$ cat config.mk
export PLATFORM = ihp-sg13g2
export DESIGN_NAME = modulo_counter
export DESIGN_NICKNAME = d
export VERILOG_FILES = /design/src/rtl/counter_pkg.sv /design/src/rtl/modulo_counter.sv
export SDC_FILE = /design/constraint.sdc
export NUM_CORES = 1
export LEC_CHECK = 0
export ABC_AREA = 1
export ABC_CLOCK_PERIOD_IN_PS = 2800
export BUFFER_PORTS_ARGS = -buffer_cell sg13g2_buf_4
export CORE_AREA = 22 22 85 88
export CTS_CLUSTER_DIAMETER = 40
export CTS_CLUSTER_SIZE = 4
export DETAILED_ROUTE_END_ITERATION = 7
export DIE_AREA = 0 0 107 110
export PLACE_DENSITY = 0.7
export SYNTH_ARGS = -nofsm -noshare
export SYNTH_HDL_FRONTEND = slang
export SYNTH_SLANG_ARGS = --single-unit
export TNS_END_PERCENT = 100
$ cat constraint.sdc
create_clock -name clock -period 2.8 [get_ports clock]
set_input_delay 0 -clock clock [delete_from_list [all_inputs] [get_ports clock]]
set_output_delay 0 -clock clock [all_outputs]
set_load 0.005 [all_outputs]
$ cat src/rtl/counter_pkg.sv
// Shared encodings for the programmable-modulo counter.
//   mode_t  : operating mode as presented on the 2-bit mode input
//             (encoding 3 is reserved and behaves as MODE_WRAP)
//   state_t : one-shot run FSM state
package counter_pkg;

  typedef enum logic [1:0] {
    MODE_WRAP    = 2'd0,
    MODE_SAT     = 2'd1,
    MODE_ONESHOT = 2'd2
  } mode_t;

  typedef enum logic [1:0] {
    ST_IDLE = 2'd0,
    ST_RUN  = 2'd1,
    ST_DONE = 2'd2
  } state_t;

endpackage

$ cat src/rtl/modulo_counter.sv
// Programmable-modulo up/down counter with synchronous load and three modes:
// wrap, saturate and one-shot. Used as a timebase / event counter.
//
// Ports:
//   clock    in   1     sole clock, all state changes on posedge
//   reset    in   1     asynchronous active-high reset
//   enable   in   1     take one count step this cycle
//   up       in   1     1 = count up, 0 = count down
//   mode     in   2     0 wrap, 1 saturate, 2 one-shot, 3 behaves as wrap
//   limit    in   Size  terminal value, count range is 0..limit
//   load     in   1     synchronous load of load_val (highest priority)
//   load_val in   Size  value loaded when load=1
//   start    in   1     one-shot: arm and begin (or restart) a run
//   clr_ovf  in   1     clear sticky overflow (a same-edge set wins)
//   count    out  Size  registered count
//   tc       out  1     one-cycle terminal-count pulse
//   overflow out  1     sticky wrap/clamp flag (wrap and saturate modes)
//   busy     out  1     one-shot run in progress
//   done     out  1     one-shot run finished
//
// Handshake: there is none; every input is a plain level sampled at each
// posedge, and every output is a register updated by that same edge.
module modulo_counter
  import counter_pkg::*;
#(
  parameter int Size     = 5,
  parameter int ResetVal = 0
) (
  input  logic            clock,
  input  logic            reset,
  input  logic            enable,
  input  logic            up,
  input  logic [1:0]      mode,
  input  logic [Size-1:0] limit,
  input  logic            load,
  input  logic [Size-1:0] load_val,
  input  logic            start,
  input  logic            clr_ovf,
  output logic [Size-1:0] count,
  output logic            tc,
  output logic            overflow,
  output logic            busy,
  output logic            done
);

  state_t          state, state_d;
  logic [Size-1:0] count_d;
  logic            tc_d;
  logic            ovf_d;

  logic            oneshot;
  logic            saturating;
  logic            launch;
  logic            step;
  logic            up_term;
  logic            dn_term;
  logic            term_evt;
  logic            finish;

  // Step qualification shared by the count path and the FSM.
  always_comb begin
    oneshot    = (mode == MODE_ONESHOT);
    saturating = (mode == MODE_SAT) || oneshot;
    launch     = oneshot && start && !load;
    // In one-shot mode the counter only moves while a run is active;
    // idle and finished runs ignore enable.
    step       = enable && !load && !launch && (!oneshot || state == ST_RUN);
    up_term    = (count >= limit);
    dn_term    = (count == '0);
    term_evt   = step && (up ? up_term : dn_term);
    // A run finishes on the step that lands on the terminal value, or on a
    // step taken while already at/beyond it (e.g. after a load).
    finish     = oneshot && step &&
                 (up ? (up_term || (Size'(count + 1'b1) == limit))
                     : (dn_term || (count == Size'(1))));
  end

  // Next count, terminal pulse and sticky overflow.
  always_comb begin
    count_d = count;
    tc_d    = 1'b0;
    ovf_d   = clr_ovf ? 1'b0 : overflow;
    if (load) begin
      count_d = load_val;
    end else if (launch) begin
      count_d = up ? '0 : limit;
    end else if (step) begin
      if (up) begin
        if (up_term) count_d = saturating ? limit : '0;
        else         count_d = count + 1'b1;
      end else begin
        if (dn_term) count_d = saturating ? '0 : limit;
        else         count_d = count - 1'b1;
      end
    end
    tc_d = oneshot ? finish : term_evt;
    // Set dominates clear; one-shot clamps are reported via done, not here.
    if (term_evt && !oneshot) ovf_d = 1'b1;
  end

  // One-shot run FSM. Leaving one-shot mode forces IDLE; entering it from
  // another mode finds the FSM already idle.
  always_comb begin
    state_d = state;
    if (!oneshot) begin
      state_d = ST_IDLE;
    end else if (launch) begin
      state_d = ST_RUN;
    end else if (state == ST_RUN && finish) begin
      state_d = ST_DONE;
    end
  end

  always_ff @(posedge clock or posedge reset) begin
    if (reset) begin
      state    <= ST_IDLE;
      count    <= Size'(ResetVal);
      tc       <= 1'b0;
      overflow <= 1'b0;
      busy     <= 1'b0;
      done     <= 1'b0;
    end else begin
      state    <= state_d;
      count    <= count_d;
      tc       <= tc_d;
      overflow <= ovf_d;
      busy     <= (state_d == ST_RUN);
      done     <= (state_d == ST_DONE);
    end
  end

endmodule
==> key figures, run 1 <==
Timing
  – Worst-Margin Slew: 0.240 ns
  – Max-fanout violation count: 0
  – Post-Route Skew: 0.00716 ns
  – Rel. slew slack: 90.4%
  – Final hold violations: 0
  – Post-route setup slack: 1.51 ns
  – Setup tns final: 0 ns
  – Final setup vio count: 0
  – Max Fclk: 774 MHz
  – RSZ-0062 raised after global routing: no
  – Final Cycle Share: 46.1%
  – Tmin final: 1.29 ns
  – Slew Limit Fails: 0

Layout
  – Final nets: 224
  – Area grow syn2layout: 24.4%
  – N_diodes: 0
  – Fin area: 0.00240 mm²
  – Share of post-route cells with drive strength above 1: 32.8%
  – Layout Utilization: 59.5%

Power and ir drop
  – Power per cell area: 197 mW/mm²
  – Peak supply drop: 2020 µV
  – Pleak: 0.113 µW

Critical path
  – Critical path fanouts, max: 6
  – FF-to-FF path depth: 11
  – CP Capture Type: flip-flop
  – Worst Path Required: 2.85 ns
  – Crit path launch type: flip-flop
  – RR Endpoint: done
  – Setup CP Type: reg -> reg
  – Worst r2r src: count[1]
  – Arr. time, crit path: 1.35 ns
  – Reg2reg setup slack: 1.51 ns

Yosys
  – Register bit count reported by yosys: 11
  – Sequential cell area fraction in the yosys report: 27.9%
  – Mapped cell area: 0.00193 mm²
  – Syn Area/Cell: 11.4 µm²
  – Main synth FF type: dfrbpq_1
  – Main combinational cell family by area after synthesis: simple AND/OR/NAND/NOR gates
  – Compound-Gate Fraction of Synth Area: 16.3%
  – YS warnings: 1
  – Mux contribution to synthesized area: 0%
  – Simple-gate area share of the yosys netlist: 43.9%
  – Net Count, Synth: 188
  – XOR/XNOR Fraction of Synth Area: 2.26%
  – Gate count of the mapped netlist: 169
  – Distinct cells, synth: 23

Clocking
  – Clock buffer depth: 2
  – H-tree Lvls: 1
  – Clk root buf: buf_2
  – Post-CTS setup buffer count: 0
  – Clk slew on worst S/H paths: 0.07 ns
  – CTS tree: built
  – Number of clock buffers inserted by TritonCTS: 3
  – CTS Sinks: 11
  – Worst skew pair latency: 0.17 ns
  – CTS Hold Buffers Added: 2
  – PostCTS Resize Cnt: 0

Routing
  – Length of routed Metal4 wiring: 228 µm
  – DRT Metal2 WL: 2180 µm
  – Initial DRT Pass Iterations: 4
  – Drt via density: 5.53
  – DR DRC count: 0
  – Routed vias: 1128
  – Wire length per cell: 20.8 µm
  – WL final: 4240 µm
  – 1st-iter DRT viols: 65
  – Antenna Nets Post-Route: 0
  – Max layer used: Metal4
  – Metal3 WL: 1840 µm

Hold path
  – HP Start: enable
  – Hold path cells: 3
  – Min-Delay Path Class: in -> reg
  – Min-Delay Endpoint: tc

Floorplan
  – Initial Util: 47.8%
  – Die W: 107 µm
  – Num rows: 17
  – Die ar.: 0.0118 mm²
  – I/O pins: 28
  – Core area: 0.00404 mm²
  – Tap Count: 0
  – Die Y: 110 µm

Place
  – Dpl cell area: 0.00234 mm²
  – Placer Congestion: 0.494
  – PortBufs: 27
  – Post-DP HPWL: 3590 µm
  – Worst slack, placed: 1.55 ns

Status
  – Status: complete, no violations

GRT
  – Largest net degree at the start of global routing: 9
  – All-Layer GR Usage: 5.14%
  – First-pass GRT wire length: 6720 µm
  – Initial antenna violation count: 0
  – Vias in the first global route: 1128
  – Grt total ovfl: 0

Flow run
  – Max Cap Viol: 0
[critical path: stages (launching register included)]
cell and delay (ns):
dfrbpq_1 0.31, nand3_1 0.18, nand2_1 0.10, nand2_1 0.06
nand2_1 0.04, nand2_1 0.07, nor2_2 0.06, nand2_1 0.06
nand2_1 0.05, nand2_2 0.08, a21oi_2 0.09, and2_1 0.09
[worst max-delay path by stage]
| stage | startpoint | to | slack, ns | cells past startpoint |
|---|---|---|---|---|
| after floorplan | count[1] | busy | 1.71 | 11 |
| after global placement | count[1] | done | 1.54 | 11 |
| after detailed placement | count[1] | done | 1.55 | 11 |
| after CTS | count[1] | done | 1.51 | 11 |
| after global routing | count[1] | done | 1.37 | 11 |
| final | count[1] | done | 1.51 | 11 |
[placed cells by master (no fill, tap or decap), types with 2 or more instances in the layout]
cell type	Yosys	final
inv_2	4	4
dfrbpq_1	11	11
xnor2_1	3	3
nand4_1	2	2
nor2_2	7	7
buf_1	0	2
nand3_1	15	15
nand2_2	14	14
dlygate4sd3_1	0	2
buf_2	0	3
o21ai_1	11	11
and2_1	2	2
nor2_1	7	7
nand2b_1	4	4
a21oi_2	4	4
nand2_1	40	40
inv_1	17	18
buf_4	0	27
a21oi_1	13	13
inv_4	6	6
nor3_1	3	3
[final cells by class]
cell class              instances  area [µm²]
fillers                       244        1640
inverters                      27         187
flip-flops and latches         11         539
clock inverters                 1        5.44
clock buffers                   3        27.2
repair buffers                 31         439
multi-input cells             131        1200
[synth_stat cells, types with 2 or more instances]
| cell type | n | share of area, % |
|---|---|---|
| a21oi_2 | 4 | 3.0 |
| xnor2_1 | 3 | 2.3 |
| nand2_2 | 14 | 7.9 |
| nor2_1 | 7 | 2.6 |
| nand2b_1 | 4 | 1.9 |
| nor2_2 | 7 | 3.9 |
| nand2_1 | 40 | 15 |
| nand3_1 | 15 | 7.0 |
| a21oi_1 | 13 | 6.1 |
| nor3_1 | 3 | 1.4 |
| nand4_1 | 2 | 1.1 |
| inv_1 | 17 | 4.8 |
| inv_2 | 4 | 1.5 |
| dfrbpq_1 | 11 | 28 |
| o21ai_1 | 11 | 5.2 |
| and2_1 | 2 | 0.94 |
| inv_4 | 6 | 3.4 |
[through the flow]
step                      std cells  power (µW)  hold WS [ns]
final                           204         473        0.0231
after global routing            204         502        0.0169
after CTS                       204         478        0.0104
after detailed placement        198         419         0.157
after global placement          198         417         0.157
after floorplan                 169         355        0.0809
[metal layers]
layer	global-route usage, %	vias to the layer above
Metal1	-	619
Metal5	0	-
Metal3	8.03	33
Metal2	13.1	476
Metal4	0	0
[where the power goes]
group,internal [µW],switching [µW]
logic,76.8,93.5
registers,228,17.9
clock network,22.5,33.8
total,328,145
[cell families (layout without fill, tap and decap cells)]
group,count (synthesis),count (layout)
simple gates,97,97
compound gates,31,31
buf+inv,27,62
flops,11,11
xor+xnor,3,3
[sequential cells by signal, summed over array words and instances (netlist names)]
register / cells
count: 5
done: 1
tc: 1
busy: 1
state: 2
overflow: 1
No activity file was read; power rests on OpenSTA's default activity.
==> run 2, diff against run 1 <==
--- a/config.mk
+++ b/config.mk
@@ -6,7 +6,7 @@
 export NUM_CORES = 1
 export LEC_CHECK = 0
 export ABC_AREA = 1
-export ABC_CLOCK_PERIOD_IN_PS = 2800
+export ABC_CLOCK_PERIOD_IN_PS = 1340
 export BUFFER_PORTS_ARGS = -buffer_cell sg13g2_buf_4
 export CORE_AREA = 22 22 85 88
 export CTS_CLUSTER_DIAMETER = 40
==> constraint.sdc (replaced) <==
create_clock -name clock -period 1.34 [get_ports clock]
set_input_delay 0 -clock clock [delete_from_list [all_inputs] [get_ports clock]]
set_output_delay 0 -clock clock [all_outputs]
set_load 0.005 [all_outputs]
==> key figures, run 2 (synthesis results as in run 1) <==
Power and ir drop
  – Clock power frac: 12.4% (was 11.9%)
  – Net Sw Power: 347 µW (was 145 µW)
  – Comb power frac: 39.5% (was 36.0%)
  – Power per cell area: 417 mW/mm² (was 197 mW/mm²)
  – Reg power frac: 48.0% (was 52.1%)
  – Pleak: 0.108 µW (was 0.113 µW)
  – Tot Pwr: 1060 µW (was 473 µW)
  – Int Power: 717 µW (was 328 µW)
  – Sw frac: 32.6% (was 30.7%)
  – Peak supply drop: 9600 µV (was 2020 µV)

Layout
  – Filler instances: 230 (was 244)
  – Biggest register: count (unchanged)
  – Max reg flops: 5 (unchanged)
  – Largest registers: count x5, state x2 (unchanged)
  – N_diodes: 0 (unchanged)
  – Final nets: 241 (was 224)
  – Commonest non-fill, non-tap cells in the layout: 37 x nand2_1, 27 x buf_4, 18 x inv_1 (was 40 x nand2_1, 27 x buf_4, 18 x inv_1)
  – Area grow syn2layout: 32.2% (was 24.4%)
  – Share of post-route cells with drive strength above 1: 34.8% (was 32.8%)
  – Seq. cell area: 546 µm² (was 539 µm²)
  – Area of the multi-input gates: 0.00122 mm² (was 0.00120 mm²)
  – Commonest non-fill, non-tap cell in the layout: nand2_1 (unchanged)
  – Layout Utilization: 63.2% (was 59.5%)

Critical path
  – CP Launch Point: count[0] (was count[1])
  – Worst Path Required: 1.39 ns (was 2.85 ns)
  – Crit path cell chain: buf_1, nand2_2, nor2_2, nand2_2, buf_1, nand2_2, nand2_2, nand2_2, nor2_2, nand2_2, nand2_2, nand2_2, nand3_1, a21oi_1 (was nand3_1, nand2_1, nand2_1, nand2_1, nand2_1, nor2_2, nand2_1, nand2_1, nand2_2, a21oi_2, and2_1)
  – Largest stage delay, worst path: 0.24 ns (was 0.31 ns)
  – FF-to-FF path depth: 14 (was 11)
  – Most frequent cell on the critical path: nand2_2 (was nand2_1)
  – Critical path fanouts, max: 5 (was 6)
  – RR Endpoint: busy (was done)
  – Worst r2r src: count[0] (was count[1])
  – Setup CP Type: reg -> reg (unchanged)
  – Slowest-stage cell, CP: dfrbpq_2 (was dfrbpq_1)
  – Reg2reg setup slack: 0.05 ns (was 1.51 ns)
  – Arr. time, crit path: 1.33 ns (was 1.35 ns)
  – CP Capture Type: flip-flop (unchanged)
  – Crit path launch type: flip-flop (unchanged)
  – CP endpoint: busy (was done)

Clocking
  – Worst skew pair latency: 0.18 ns (was 0.17 ns)
  – Number of clock buffers inserted by TritonCTS: 3 (unchanged)
  – Clk root buf: buf_2 (unchanged)
  – CTS tree: built (unchanged)
  – CTS Sinks: 11 (unchanged)
  – Clock buffer depth: 2 (unchanged)
  – Clk slew on worst S/H paths: 0.09 ns (was 0.07 ns)
  – H-tree Lvls: 1 (unchanged)

Timing
  – Worst-Margin Slew: 0.273 ns (was 0.240 ns)
  – Setup tns final: 0 ns (unchanged)
  – Max Fclk: 778 MHz (was 774 MHz)
  – Rel. slew slack: 89.1% (was 90.4%)
  – Final setup vio count: 0 (unchanged)
  – Final hold violations: 0 (unchanged)
  – Slew Limit Fails: 0 (unchanged)
  – RSZ-0062 raised after global routing: yes (was no)
  – Post-Route Skew: 0.0106 ns (was 0.00716 ns)
  – Final Cycle Share: 95.9% (was 46.1%)
  – Max-fanout violation count: 0 (unchanged)
  – Tmin final: 1.29 ns (about the same)

Routing
  – 1st-iter DRT viols: 108 (was 65)
  – Routed vias: 1283 (was 1128)
  – Antenna Nets Post-Route: 0 (unchanged)
  – WL final: 4820 µm (was 4240 µm)
  – Drt via density: 5.81 (was 5.53)
  – Wire length per cell: 21.8 µm (was 20.8 µm)
  – DR DRC count: 0 (unchanged)
  – Initial DRT Pass Iterations: 4 (unchanged)

Flow run
  – Max Cap Viol: 0 (unchanged)

Floorplan
  – Num rows: 17 (unchanged)
  – I/O pins: 28 (unchanged)
  – Tap Count: 0 (unchanged)
  – Die W: 107 µm (unchanged)
  – Die ar.: 0.0118 mm² (unchanged)
  – Initial Util: 47.8% (unchanged)
  – Die Y: 110 µm (unchanged)
  – Core area: 0.00404 mm² (unchanged)

GRT
  – Initial antenna violation count: 0 (unchanged)
  – Vias in the first global route: 1214 (was 1128)
  – Grt total ovfl: 0 (unchanged)
  – First-pass GRT wire length: 7530 µm (was 6720 µm)
  – All-Layer GR Usage: 5.74% (was 5.14%)
  – Largest net degree at the start of global routing: 9 (unchanged)

Place
  – PortBufs: 27 (unchanged)
  – Placer Congestion: 0.494 (about the same)
  – Post-DP HPWL: 3910 µm (was 3590 µm)

Hold path
  – Min-Delay Path Class: in -> reg (unchanged)

Status
  – Status: complete, no violations (unchanged)
run 2: cell types whose count changed in the layout (fill, tap and decap cells not counted), sizes merged:
cell / before / now
buf: 32 / 49
run 2: cell type report:
| type | count | area share (%) |
|---|---|---|
| multi-input combinational | 131 | 47.6 |
| clock inverter | 1 | 0.213 |
| inverter | 27 | 7.46 |
| sequential | 11 | 21.4 |
| clock buffer | 3 | 1.07 |
| timing repair buffer | 48 | 22.2 |
run 2: how the worst min path moves through the flow:
stage / cells after the start / from / to
4_1_cts: 3 / enable / tc
2_1_floorplan: 1 / clr_ovf / overflow
5_1_grt: 3 / enable / tc
6_report: 3 / enable / overflow
3_5_place_dp: 2 / clr_ovf / overflow
3_3_place_gp: 2 / clr_ovf / overflow
run 2: routing by layer:
layer | track usage (%) | part of all wire, % | wire (µm) | vias up
Metal1 | - | - | - | 660
Metal2 | 15.1 | 54 | 2610 | 568
Metal3 | 8.57 | 42 | 2010 | 53
Metal4 | 0 | 3.7 | 178 | 2
Metal5 | 0 | 0.31 | 15 | -
run 2: through the flow:
| step | hold slack, ns | area [µm²] | worst slack, ns | cells |
|---|---|---|---|---|
| 2_1_floorplan | 0.0809 | 1930 | 0.249 | 169 |
| 3_3_place_gp | 0.161 | 2340 | 0.0526 | 199 |
| 3_5_place_dp | 0.165 | 2340 | 0.0393 | 199 |
| 4_1_cts | 0.0123 | 2410 | 0.00908 | 205 |
| 5_1_grt | 0.0189 | 2550 | -0.0452 | 221 |
| 6_report | 0.0143 | 2550 | 0.0548 | 221 |
run 2: timing repair:
action,CTS,global route
endpoints found under the hold margin,2,0
resized for setup,1,8
endpoints found under the setup margin,1,8
pin swaps,0,8
hold buffers,2,0
setup buffers,0,16
run 2: worst max-delay path: cells and delay by family (launching register included):
kind                   cells  cell delay, ns
DFF                        1            0.24
and+or+nand+nor           11            0.63
buffers and inverters      2            0.18
AOI/OAI and AO/OA          1            0.10
run 2: power groups by stage:
stage	registers [µW]	logic (µW)	clock network [µW]
3_3_place_gp	521	357	0
5_1_grt	513	462	142
6_report	511	421	132
4_1_cts	514	370	134
3_5_place_dp	522	365	0
2_1_floorplan	519	223	0
